===== src/rtl/pipe_reg_hs.sv =====
// Elastic pipeline register: valid/ready handshake, main + skid storage, registered up_ready_o.
// Optional saturating stall/bubble counters are built only when PIPE_REG_HS_PERF_EN is defined.
module pipe_reg_hs #(
  parameter int DW    = 32,
  parameter int CNT_W = 16
) (
  input  logic             clk,
  input  logic             rst_n,
  input  logic             flush_i,
  input  logic [DW-1:0]    default_data_i,
  input  logic             up_valid_i,
  output logic             up_ready_o,
  input  logic [DW-1:0]    up_data_i,
  output logic             dn_valid_o,
  input  logic             dn_ready_i,
  output logic [DW-1:0]    dn_data_o,
  output logic [CNT_W-1:0] stall_cnt_o,
  output logic [CNT_W-1:0] bubble_cnt_o
);

  typedef enum logic [1:0] {
    EMPTY = 2'd0,
    ONE   = 2'd1,
    FULL  = 2'd2
  } state_t;

  state_t        state_q, state_d;
  logic [DW-1:0] main_q, skid_q;
  logic          up_ready_q, dn_valid_q;
  logic          up_fire, dn_fire;
  logic          load_main_up, load_main_skid, load_skid;

  assign up_fire = up_valid_i & up_ready_q;
  assign dn_fire = dn_valid_q & dn_ready_i;

  // Handshake outputs get their own flops so neither depends combinationally on a port.
  // NOTE: sequential state uses non-blocking assignments so every flop samples pre-edge values.
  always_ff @(posedge clk) begin
    if (!rst_n) begin
      state_q    <= EMPTY;
      up_ready_q <= 1'b1;
      dn_valid_q <= 1'b0;
    end else begin
      state_q    <= state_d;
      up_ready_q <= (state_d != FULL);
      dn_valid_q <= (state_d != EMPTY);
    end
  end

  // NOTE: every comb output gets a default first so no path can infer a latch.
  always_comb begin
    state_d = state_q;
    if (flush_i) begin
      state_d = EMPTY;
    end else begin
      unique case (state_q)
        EMPTY: if (up_fire) state_d = ONE;
        ONE: begin
          if (up_fire && !dn_fire)      state_d = FULL;
          else if (!up_fire && dn_fire) state_d = EMPTY;
        end
        FULL:    if (dn_fire) state_d = ONE;
        default: state_d = EMPTY;
      endcase
    end
  end

  always_comb begin
    load_main_up   = 1'b0;
    load_main_skid = 1'b0;
    load_skid      = 1'b0;
    unique case (state_q)
      EMPTY: load_main_up = up_fire;
      ONE: begin
        load_main_up = up_fire & dn_fire;
        load_skid    = up_fire & ~dn_fire;
      end
      FULL:    load_main_skid = dn_fire;
      default: ;
    endcase
  end

  assign up_ready_o = up_ready_q;
  assign dn_valid_o = dn_valid_q;
  assign dn_data_o  = main_q;

  // Flush outranks any load; a beat taken during a flush is simply never stored.
  always_ff @(posedge clk) begin
    if (!rst_n) begin
      main_q <= default_data_i;
      skid_q <= '0;
    end else begin
      if (flush_i)             main_q <= default_data_i;
      else if (load_main_up)   main_q <= up_data_i;
      else if (load_main_skid) main_q <= skid_q;
      if (!flush_i && load_skid) skid_q <= up_data_i;
    end
  end

`ifdef PIPE_REG_HS_PERF_EN
  logic [CNT_W-1:0] stall_q, bubble_q;

  // Counters see pre-edge handshake state, keep counting through flush, stick at all-ones.
  always_ff @(posedge clk) begin
    if (!rst_n) begin
      stall_q  <= '0;
      bubble_q <= '0;
    end else begin
      if (dn_valid_q && !dn_ready_i && stall_q != '1)  stall_q  <= stall_q + CNT_W'(1);
      if (dn_ready_i && !dn_valid_q && bubble_q != '1) bubble_q <= bubble_q + CNT_W'(1);
    end
  end

  assign stall_cnt_o  = stall_q;
  assign bubble_cnt_o = bubble_q;
`else
  assign stall_cnt_o  = '0;
  assign bubble_cnt_o = '0;
`endif

endmodule


===== config.mk =====
export PLATFORM = asap7
export DESIGN_NAME = pipe_reg_hs
export DESIGN_NICKNAME = d
export VERILOG_FILES = /design/src/rtl/pipe_reg_hs.sv
export SDC_FILE = /design/constraint.sdc
export NUM_CORES = 1
export LEC_CHECK = 0
export BUFFER_PORTS_ARGS = -buffer_cell BUFx4_ASAP7_75t_R
export CAP_MARGIN = 25
export CORE_MARGIN = 1.5
export CORE_UTILIZATION = 55
export CORNER = BC
export DETAILED_ROUTE_END_ITERATION = 8
export GPL_ROUTABILITY_DRIVEN = 0
export PLACE_DENSITY = 0.86
export SETUP_SLACK_MARGIN = 2.0
export SKIP_LAST_GASP = 1
export SYNTH_ARGS = -nofsm -noshare
export SYNTH_HDL_FRONTEND = slang
export SYNTH_SLANG_ARGS = --single-unit

===== constraint.sdc =====
# times in ps, capacitances in fF
create_clock -name clk -period 475 [get_ports clk]
set_clock_uncertainty 20 [all_clocks]
set_input_delay 47.5 -clock clk [delete_from_list [all_inputs] [get_ports clk]]
set_output_delay 47.5 -clock clk [all_outputs]
set_load 0.5 [all_outputs]

# Word level (Yosys, flattened, before mapping)
# Index checks and enable logic that the tools add are counted.
# word_totals
regBits	68
latchBits	0
mem_bits_rw	0
romBits	0
in_bits	69
mem_count	0
# op_classes
addsub	0
multipliers	0
div	0
magnitude_cmp	0
eq_ne	4
n_shift	0
muxes	13
n_bitwise	5
n_reduce_logical	8
# op_table
operator	n
32-bit two-way mux	4
2-bit two-way mux	5
2-bit one-hot mux with 3 select lines	1
1-bit bitwise AND	4
4-bit by 1-bit != test with 1-bit output (second input constant)	1
1-bit logical AND	3
1-bit zero test	3
2-bit by 1-bit equality test with 1-bit output (second input constant)	1
2-bit equality test (second input constant)	1
2-bit zero test	1
1-bit two-way mux	2
2-bit != test (second input constant)	1
1-bit one-hot mux with 2 select lines	1
2-bit nonzero test	1
1-bit NOT	1

# Longest topological paths before layout
# Gate-level depths: netlist (run 1).
# logic_depth
word_depth	8
ltp_mapped	8
mapped_depth_nobuf	5

# Worst setup path after synthesis (run 1)
# Ideal clock, no wire load.
# synth_path
path_kind	register to register
startpoint	register dn_valid_q (netlist: dn_valid_o)
endpoint	register skid_q[10]
setup_ps	15.2
t_arrival_ps	177.3
required_ps	439.8
slack_ps	262.5
path_stages_with_launch	9
path_buffers	3
path_cell_list	DFFHQNx1 INVx3 AO21x1 BUFx6f OR5x1 BUFx6f BUFx12f NAND2x1 OA211x2
# synth_via
elab_chain_cells	5
# synth_lines
element	line_no	rtl
start, declared	29	logic up_ready_q, dn_valid_q;
start signal, assigned	46	dn_valid_q <= (state_d != EMPTY);
1-bit bitwise AND	34	assign dn_fire = dn_valid_q & dn_ready_i;
1-bit NOT	76	load_skid = up_fire & ~dn_fire;
1-bit bitwise AND	76	
1-bit two-way mux	72	unique case (state_q)
1-bit logical AND	96	if (!flush_i && load_skid) skid_q <= up_data_i;
end signal, assigned	96	
end, declared	28	logic [DW-1:0] main_q, skid_q;
# Every way passes these cells.
# A chain may end at the register's enable or synchronous reset.

# Worst setup path after layout (run 1)
# layout_path
startpoint	register dn_valid_q (netlist: dn_valid_o)
endpoint	register skid_q[11]
# The elaborated chain is that of the path after synthesis.

==> insert_results.sql, run 1 <==
INSERT INTO impl_metrics (metric_group, metric, value, unit) VALUES
('outcome', 'run_status', 'complete, no violations', ''),
('timing', 'tightest_slew', '207.5', 'ps'),
('route', 'wl_m4', '105', 'um'),
('setup_path', 'timing.critical_path.arrival', '340', 'ps'),
('yosys', 'synthesis.yosys.warnings', '1', ''),
('die', 'top_level_ports', '135', ''),
('timing', 'report.final.hold_viol_count', '0', ''),
('setup_path', 'crit_path_max_delay_cell_type', 'OR5x2', ''),
('die', 'chipHeight', '12.59', 'um'),
('die', 'start_util', '0.5595', ''),
('cts', 'number_of_clock_buffers_inserted_by_tritoncts', '9', ''),
('min_path', 'startpoint_of_the_worst_hold_path', 'up_data_i[2]', ''),
('cts', 'cts.htree.levels', '3', ''),
('cts', 'tritoncts_clock_tree', 'done', ''),
('run', 'drv.max_cap_violation_count', '0', ''),
('route', 'route.m3.wl', '488', 'um'),
('cells_and_area', 'post-route-cell-area', '61.45', 'um^2'),
('cts', 'clkSinkCount', '68', ''),
('route', 'drt_iter0_drc', '217', ''),
('route', 'detail_route.first_pass.iterations', '4', ''),
('route', 'antenna_left', '0', ''),
('setup_path', 'worst_r2r_startpoint', 'dn_valid_o', ''),
('setup_path', 'reg2reg_to', 'skid_q[11]', ''),
('route', 'via_count', '3789', ''),
('route', 'post_drt_wl_per_cell', '1.875', 'um'),
('cts', 'cts-root-to-sink-buffers', '2', ''),
('power', 'vdd.ir_drop.worst', '1959', 'uV'),
('setup_path', 'worst_ep_required_time', '492', 'ps'),
('setup_path', 'setup.worst_path.start_class', 'register', ''),
('yosys', 'netlist-cell-type-count', '22', ''),
('yosys', 'post_synthesis_cells', '417', ''),
('power', 'p_leak', '0.03593', 'uW'),
('min_path', 'timing.hold.worst.class', 'input port to register', ''),
('cts', 'clk_transition_reported_paths', '27', 'ps'),
('global_route', 'global_route_wire_length_before_repair', '1742', 'um'),
('setup_path', 'worst-r2r-setup-slack', '152', 'ps'),
('timing', 'slew_headroom', '0.3516', ''),
('cells_and_area', 'fin_nets', '579', ''),
('die', 'die-area', '158.4', 'um^2'),
('yosys', 'syn-mean-instance-area', '0.1212', 'um^2'),
('cells_and_area', 'area_growth_from_synthesis_to_layout', '21.61', '%'),
('timing', 'setup-violations-final', '0', ''),
('global_route', 'aggregate_global_route_resource_usage', '0.08337', ''),
('global_route', 'pin_count_of_the_biggest_net_entering_global_routing', '65', ''),
('route', 'via_per_inst', '6.477', ''),
('cells_and_area', 'mostFrequentLayoutCells', '102 x BUFx4, 71 x INVx1, 68 x DFFHQNx1', ''),
('yosys', 'synth_sequential_area_ratio', '0.3924', ''),
('cts', 'ctsRootBufferMaster', 'BUFx2', ''),
('setup_path', 'critPathMaxFanout', '64', ''),
('cells_and_area', 'final_common_cell', 'BUFx4', ''),
('timing', 'grt_setup_unrepaired', 'no', ''),
('cells_and_area', 'final_layout_size_suffix_gt1_frac', '0.4583', ''),
('placement', 'total_cell_area_at_the_placement_stage', '59.56', 'um^2'),
('route', 'drt_drc_violations_left', '0', ''),
('setup_path', 'worst-r2r-cell-count', '5', ''),
('min_path', 'min_delay_endpoint', 'skid_q[2]', ''),
('power', 'power_density', '7876', 'nW/um^2'),
('timing', 'slew_limit_fails', '0', ''),
('cells_and_area', 'diodes', '0', ''),
('die', 'core_region_area', '90.32', 'um^2'),
('route', 'drt_wl_total', '1097', 'um'),
('setup_path', 'worstPathCellList', 'INVx3 -> AO21x1 -> OR5x2 -> NAND2x1 -> OA211x2', ''),
('die', 'dieWidth', '12.59', 'um'),
('placement', 'port_buffers', '102', ''),
('die', 'num_rows', '35', ''),
('cts', 'cts_post_setup_buffers_inserted', '0', ''),
('min_path', 'min_delay_path_depth', '2', ''),
('timing', 'maxClockFrequency', '3.100', 'GHz'),
('setup_path', 'slowest_delay', '116', 'ps'),
('setup_path', 'timing.critical_path.to_type', 'register', ''),
('yosys', 'synth-seq-cells', '68', ''),
('cts', 'clock_latency', '47', 'ps'),
('timing', 'timing.final.crit_share', '0.6791', ''),
('placement', 'place.detailed.hpwl', '803.7', 'um'),
('yosys', 'mappedNetlistArea', '50.53', 'um^2'),
('timing', 'period_minus_slack', '322.6', 'ps'),
('route', 'wirelength_m2', '429', 'um'),
('global_route', 'vias_in_the_first_global_route', '3570', ''),
('global_route', 'grt_remaining_overflow', '0', ''),
('setup_path', 'startpoint_to_endpoint_class_of_the_critical_path', 'register to register', ''),
('timing', 'finalSetupTns', '0', 'ps');
Yosys cell counts (all sizes together):
library cell	n	area share
INV	73	0.064
DFFHQN	68	0.39
BUF	62	0.10
AND2	38	0.066
AO21	34	0.059
NAND2	34	0.059
OA21	34	0.069
AO221	32	0.092
OA211	32	0.074
AOI21	3	0.0069
AND3	1	0.0017
AO22	1	0.0026
OAI21	1	0.0023
OR3	1	0.0017
OR4	1	0.0020
OR5	1	0.0023
TIELO	1	0.00087
routing by layer:
| layer | global-route usage | share of wire |
|---|---|---|
| M5 | 0.03966 | 0.067 |
| M4 | 0.03536 | 0.096 |
| M6 | 0 | 0 |
| M3 | 0.1536 | 0.44 |
| M7 | 0 | 0 |
| M2 | 0.1822 | 0.39 |
through the flow:
step / hold slack, ps / power, uW / utilization / setup slack [ps] / cells
2_1_floorplan: 27.17 / 319.0 / - / 262.5 / 448
3_3_place_gp: 27.84 / 356.7 / 0.6578 / 148.0 / 562
3_5_place_dp: 27.86 / 358.6 / 0.6594 / 140.4 / 563
4_1_cts: 2.733 / 484.5 / 0.6747 / 158.0 / 579
5_1_grt: 0.02216 / 499.8 / 0.6804 / 139.2 / 585
6_report: 4.020 / 484.0 / 0.6804 / 152.4 / 585
what timing repair did:
action,4_1_cts,5_1_grt
hold buffers,0,5
gates resized for setup,0,0
hold endpoints to repair,0,5
final cells by class:
| type | instances | area, um^2 |
|---|---|---|
| Clock inverter | 5 | 0.4228 |
| Tie cell | 32 | 1.400 |
| Inverter | 73 | 3.237 |
| Tap cell | 70 | 2.041 |
| Clock buffer | 11 | 0.9623 |
| Sequential cell | 68 | 19.83 |
| Timing Repair Buffer | 113 | 11.42 |
| Multi-Input combinational cell | 213 | 22.15 |
| Fill cell | 512 | 28.87 |
power by group:
group	internal (uW)	switching, uW	leakage [uW]	total (uW)
clock	49.2	83.3	0.000973	132
combinational	73.5	42.7	0.0242	116
sequential	230	5.26	0.0107	235
worst max path at each step:
stage | from | to
global route | dn_valid_o | skid_q[8]
CTS | dn_valid_o | dn_data_o[4]
detailed placement | dn_ready_i | dn_data_o[3]
finish | dn_valid_o | skid_q[11]
global placement | dn_ready_i | dn_data_o[4]
floorplan | dn_valid_o | skid_q[10]
flip-flops by register name (all words and copies together), names as in the netlist:
| name | cells |
|---|---|
| dn_data_o | 32 |
| dn_valid_o | 1 |
| skid_q | 32 |
| state_q | 2 |
| up_ready_o | 1 |
worst max-delay path, delay by kind of cell, from the launching register on:
kind	cells	cell delay, ps
buf+inv	1	7
compound gates	2	74
flops	1	48
simple gates	2	144
cell families after synthesis:
family / share of synthesized area
AOI/OAI and AO/OA: 0.3055
buffers and inverters: 0.1688
and+or+nand+nor: 0.1324
DFF: 0.3924
other: 0.0008656
Power figures use the tool's default switching activity.
==> run 2, diff against run 1 <==
- CORE_UTILIZATION: 55 -> 52
- PLACE_DENSITY: 0.86 -> 0.82
- clock period: 475 -> 310 ps (I/O delays scaled with it)
==> run 2 against run 1 <==
Compared with the run above: via count increased by 9.4%; sequential power increased by 53%; critical endpoint is now skid_q[27]; die area rose by 4.4%; flip-flop and latch count stayed put; setup slack worse by 96 ps; maximum frequency up 27%; combinational power is 74% higher; hold slack got worse by 2.1 ps; utilization is 3.0 points higher; routed wire length increased by 7.8%.
==> insert_results.sql, run 2 (synthesis results as in run 1) <==
INSERT INTO impl_metrics (metric_group, metric, value, unit) VALUES
('outcome', 'run_status', 'complete, no violations', ''),
('placement', 'total_cell_area_at_the_placement_stage', '60.03', 'um^2'),
('placement', 'numPlacedInstances', '569', ''),
('timing', 'maxClockFrequency', '3.947', 'GHz'),
('die', 'core_region_area', '95.53', 'um^2'),
('setup_path', 'worstPathCellList', 'INVx3 -> AO21x1 -> BUFx3 -> OR5x2 -> BUFx6f -> NAND2x1 -> OA211x2', ''),
('route', 'drt_iter0_drc', '140', ''),
('die', 'start_util', '0.5290', ''),
('global_route', 'grt_remaining_overflow', '0', ''),
('placement', 'port_buffers', '102', ''),
('global_route', 'global_route_wire_length_before_repair', '1837', 'um'),
('cts', 'cts.htree.levels', '3', ''),
('route', 'via_count', '4146', ''),
('setup_path', 'timing.critical_path.arrival', '271', 'ps'),
('cells_and_area', 'multi_input_comb_area', '22.15', 'um^2'),
('cells_and_area', 'post-route-cell-area', '67.90', 'um^2'),
('cells_and_area', 'final_common_cell', 'BUFx4', ''),
('timing', 'period_minus_slack', '253.4', 'ps'),
('cts', 'cts_post_setup_buffers_inserted', '0', ''),
('power', 'p_leak', '0.04016', 'uW'),
('cells_and_area', 'register_area', '19.83', 'um^2'),
('route', 'detail_route.first_pass.iterations', '5', ''),
('die', 'num_rows', '36', ''),
('timing', 'finalSetupTns', '0', 'ps'),
('run', 'drv.max_cap_violation_count', '0', ''),
('setup_path', 'startpoint_to_endpoint_class_of_the_critical_path', 'register to register', ''),
('timing', 'slew_limit_fails', '0', ''),
('timing', 'slew_headroom', '0.7308', ''),
('route', 'drt_drc_violations_left', '0', ''),
('setup_path', 'timing.critical_path.to_type', 'register', ''),
('power', 'vdd.ir_drop.worst', '3699', 'uV'),
('setup_path', 'slowest_delay', '47', 'ps'),
('placement', 'place.detailed.hpwl', '817.9', 'um'),
('global_route', 'aggregate_global_route_resource_usage', '0.08523', ''),
('cts', 'tritoncts_clock_tree', 'done', ''),
('timing', 'report.final.hold_viol_count', '0', ''),
('cells_and_area', 'mostFrequentLayoutCells', '102 x BUFx4, 99 x BUFx2, 71 x INVx1', ''),
('die', 'chipHeight', '12.86', 'um'),
('die', 'die-area', '165.3', 'um^2'),
('cts', 'clk_transition_reported_paths', '26', 'ps'),
('cts', 'number_of_clock_buffers_inserted_by_tritoncts', '9', ''),
('cts', 'clock_latency', '46', 'ps'),
('cells_and_area', 'final_layout_size_suffix_gt1_frac', '0.5350', ''),
('cells_and_area', 'diodes', '0', ''),
('die', 'top_level_ports', '135', ''),
('cells_and_area', 'final_cells', '672', ''),
('cells_and_area', 'fin_nets', '667', ''),
('timing', 'setup-violations-final', '0', ''),
('timing', 'timing.final.crit_share', '0.8173', ''),
('timing', 'grt_setup_unrepaired', 'no', ''),
('cts', 'cts-root-to-sink-buffers', '2', ''),
('cells_and_area', 'area_growth_from_synthesis_to_layout', '34.36', '%'),
('route', 'antenna_left', '0', ''),
('power', 'totalPowerFinal', '769.1', 'uW'),
('min_path', 'timing.hold.worst.class', 'input port to register', ''),
('route', 'drt_wl_total', '1183', 'um'),
('die', 'dieWidth', '12.86', 'um'),
('power', 'power_density', '11330', 'nW/um^2'),
('cts', 'ctsRootBufferMaster', 'BUFx2', ''),
('route', 'via_per_inst', '6.170', ''),
('route', 'post_drt_wl_per_cell', '1.760', 'um'),
('setup_path', 'worst_ep_required_time', '328', 'ps'),
('setup_path', 'critPathMaxFanout', '46', ''),
('cts', 'clkSinkCount', '68', ''),
('global_route', 'vias_in_the_first_global_route', '3936', ''),
('global_route', 'pin_count_of_the_biggest_net_entering_global_routing', '47', ''),
('timing', 'tightest_slew', '86.13', 'ps'),
('cts', 'ctsResizeCount', '0', ''),
('cells_and_area', 'layout.filler_cells', '497', ''),
('setup_path', 'setup.worst_path.start_class', 'register', ''),
('setup_path', 'crit_path_max_delay_cell_type', 'DFFHQNx1', '');
==> run 2: routing by layer <==
| metal | vias to the layer above | wire [um] | track usage |
|---|---|---|---|
| M1 | 1686 | - | - |
| M7 | - | 0 | 0 |
| M4 | 78 | 125 | 0.03609 |
| M5 | 0 | 64 | 0.03390 |
| M2 | 2100 | 461 | 0.1857 |
| M3 | 282 | 531 | 0.1624 |
| M6 | 0 | 0 | 0 |
==> run 2: final timing paths <==
| check | startpoint | to | slack [ps] | cells past startpoint |
|---|---|---|---|---|
| worst max-delay path | dn_valid_o | skid_q[27] | 57 | 7 |
| worst min-delay path | dn_ready_i | state_q[1] | 2 | 4 |
| worst max register to register | dn_valid_o | skid_q[27] | 57 | 7 |
| worst min register to register | dn_data_o[16] | dn_data_o[16] | 28 | 2 |
==> run 2: report_power, final <==
part	internal, uW	switching [uW]
registers	353	7.92
logic	130	72.4
clock network	91.3	115
total	573	196
==> run 2: final cells by class <==
| class | instances | share of cell area |
|---|---|---|
| repair buffers | 201 | 0.2633 |
| inverters | 73 | 0.04767 |
| clock buffers | 12 | 0.01825 |
| tie cells | 32 | 0.02061 |
| well taps | 72 | 0.03092 |
| multi-input cells | 213 | 0.3262 |
| clock inverters | 1 | 0.001074 |
| flip-flops and latches | 68 | 0.2920 |
==> run 2: per-stage QoR <==
step                setup slack, ps  hold slack (ps)    util
floorplan                     97.51            22.08       -
global placement              66.66            27.81  0.6284
detailed placement            64.83            28.16  0.6284
CTS                           66.14           0.1426  0.6955
global route                  52.10          0.06801  0.7108
finish                        56.64            1.906  0.7108
==> run 2: what timing repair did <==
| item | CTS | global route |
|---|---|---|
| hold buffers | 70 | 20 |
| endpoints found under the setup margin | 0 | 0 |
| hold endpoints to repair | 65 | 20 |
==> run 2: worst max-delay path, delay by kind of cell (launching register included) <==
kind,cells,cell delay [ps]
compound gates,2,42
simple gates,2,60
buf+inv,3,58
flops,1,47
==> run 3, diff against run 2 <==
- clock period: 310 -> 250 ps (I/O delays scaled with it)
==> run 3 against run 2 <==
Compared with the run above: largest power group unchanged; routed wire length up 5.3%; global-route usage up 0.42 points; sequential share of layout area down 0.86 points; first-iteration DRC count down 7.1%; critical path depth down 1; via count up 4.7%; register-to-register slack worse by 40 ps; design area up 3.0%; clock-buffer cell count up 1.
==> insert_results.sql, run 3 (synthesis results as in run 1) <==
INSERT INTO impl_metrics (metric_group, metric, value, unit) VALUES
('global_route', 'pin_count_of_the_biggest_net_entering_global_routing', '37', ''),
('route', 'via_per_inst', '6.194', ''),
('cts', 'clock_latency', '45', 'ps'),
('route', 'via_count', '4342', ''),
('outcome', 'run_status', 'complete, no violations', ''),
('setup_path', 'critPathMaxFanout', '32', ''),
('cts', 'cts-root-to-sink-buffers', '2', ''),
('setup_path', 'worstPathCellList', 'INVx3 -> AO21x1 -> BUFx3 -> NAND2x1 -> AND2x2 -> AO221x1', ''),
('timing', 'slew_limit_fails', '0', ''),
('placement', 'numPlacedInstances', '572', ''),
('die', 'start_util', '0.5290', ''),
('cts', 'clk_transition_reported_paths', '27', 'ps'),
('die', 'top_level_ports', '135', ''),
('cells_and_area', 'diodes', '0', ''),
('timing', 'grt_setup_unrepaired', 'no', ''),
('timing', 'period_minus_slack', '233.0', 'ps'),
('cells_and_area', 'fin_nets', '693', ''),
('placement', 'dp_slack', '26.56', 'ps'),
('setup_path', 'timing.critical_path.to_type', 'register', ''),
('timing', 'setup-violations-final', '0', ''),
('cts', 'cts.htree.levels', '3', ''),
('cells_and_area', 'final_common_cell', 'BUFx2', ''),
('route', 'antenna_left', '0', ''),
('timing', 'timing.final.crit_share', '0.9320', ''),
('global_route', 'aggregate_global_route_resource_usage', '0.08948', ''),
('power', 'p_leak', '0.04139', 'uW'),
('timing', 'maxClockFrequency', '4.292', 'GHz'),
('global_route', 'grt_remaining_overflow', '0', ''),
('die', 'die-area', '165.3', 'um^2'),
('route', 'wl_m4', '126', 'um'),
('die', 'core_region_area', '95.53', 'um^2'),
('route', 'drt_wl_total', '1246', 'um'),
('timing', 'tightest_slew', '97.65', 'ps'),
('cells_and_area', 'layout.filler_cells', '471', ''),
('power', 'totalPowerFinal', '974.9', 'uW'),
('route', 'post_drt_wl_per_cell', '1.777', 'um'),
('timing', 'finalSetupTns', '0', 'ps'),
('route', 'drt_drc_violations_left', '0', ''),
('power', 'power_density', '13940', 'nW/um^2'),
('timing', 'setup_ws', '16.99', 'ps'),
('timing', 'report.final.hold_viol_count', '0', ''),
('cells_and_area', 'mostFrequentLayoutCells', '124 x BUFx2, 102 x BUFx4, 71 x INVx1', ''),
('placement', 'place.detailed.hpwl', '823.9', 'um'),
('cts', 'tritoncts_clock_tree', 'done', ''),
('cells_and_area', 'area_growth_from_synthesis_to_layout', '38.43', '%'),
('timing', 'slew_headroom', '0.6949', ''),
('route', 'detail_route.first_pass.iterations', '4', ''),
('global_route', 'global_route_wire_length_before_repair', '1952', 'um'),
('cells_and_area', 'post-route-util', '0.7323', ''),
('route', 'wirelength_m2', '473', 'um'),
('die', 'dieWidth', '12.86', 'um'),
('cts', 'ctsRootBufferMaster', 'BUFx2', ''),
('placement', 'port_buffers', '102', ''),
('die', 'chipHeight', '12.86', 'um'),
('min_path', 'timing.hold.worst.class', 'input port to register', ''),
('cells_and_area', 'final_cells', '701', ''),
('setup_path', 'cpLargestDelayFamily', 'simple AND/OR/NAND/NOR gates', ''),
('cts', 'number_of_clock_buffers_inserted_by_tritoncts', '9', ''),
('cts', 'clkSinkCount', '68', ''),
('route', 'route.m3.wl', '586', 'um'),
('setup_path', 'timing.critical_path.arrival', '249', 'ps'),
('power', 'vdd.ir_drop.worst', '4351', 'uV'),
('global_route', 'vias_in_the_first_global_route', '4147', ''),
('setup_path', 'crit_path_max_delay_cell_type', 'DFFHQNx1', ''),
('setup_path', 'slowest_delay', '47', 'ps'),
('cells_and_area', 'final_layout_size_suffix_gt1_frac', '0.5564', ''),
('cts', 'cts.hold.buffers_added', '101', ''),
('cts', 'cts_post_setup_buffers_inserted', '0', ''),
('cts', 'ctsResizeCount', '0', ''),
('setup_path', 'setup.worst_path.start_class', 'register', ''),
('setup_path', 'cp.buffers_inverters', '2', ''),
('die', 'num_rows', '36', ''),
('route', 'drt_iter0_drc', '130', ''),
('setup_path', 'startpoint_to_endpoint_class_of_the_critical_path', 'register to register', ''),
('run', 'drv.max_cap_violation_count', '0', ''),
('setup_path', 'worst_ep_required_time', '266', 'ps');
==> run 3: cell count changes in the layout (fill, tap and decap cells not counted), sizes merged <==
| cell | change |
|---|---|
| BUF | +27 |
| INV | +2 |
==> run 3: final cells by class <==
type	instances	area, um^2	area share
clock buffer	13	1.268	0.01813
clock inverter	3	0.2187	0.003126
inverter	73	3.237	0.04627
multi-input combinational	213	22.15	0.3166
sequential	68	19.83	0.2835
tap	72	2.100	0.03001
tie	32	1.400	0.02001
timing repair buffer	227	19.76	0.2824
==> run 3: path summary, 6_finish.rpt <==
path                            depth (start not counted)  slack (ps)          startpoint             to
worst max-delay path                                    6          17          dn_valid_o  dn_data_o[29]
worst min-delay path                                    4           1  default_data_i[26]  dn_data_o[26]
worst max register to register                          6          17          dn_valid_o  dn_data_o[29]
worst min register to register                          2          29       dn_data_o[29]  dn_data_o[29]
==> run 3: metrics by stage <==
step / hold WS [ps] / instance area, um^2
final: 1.154 / 69.95
after global routing: 0.04248 / 69.95
after CTS: 0.04894 / 69.08
after detailed placement: 27.99 / 60.23
after global placement: 27.84 / 60.23
after floorplan: 16.08 / 51.89
==> run 3: power by group <==
part	leakage [uW]	internal, uW	switching [uW]
clock	0.00108	118	149
combinational	0.0296	167	93.1
sequential	0.0107	437	9.96
==> run 3: metal layers <==
metal,global-route usage,part of all wire,vias to the layer above
M3,0.1828,0.47,297
M6,0,0,0
M5,0.02994,0.048,0
M2,0.1934,0.38,2231
M4,0.02863,0.10,73
M1,-,-,1741
M7,0,0,-
==> run 3: worst register-to-register path, stage by stage, from the launching register on <==
cell and delay [ps]:
DFFHQNx1 47, INVx3 7, AO21x1 20, BUFx3 21
NAND2x1 20, AND2x2 39, AO221x1 51
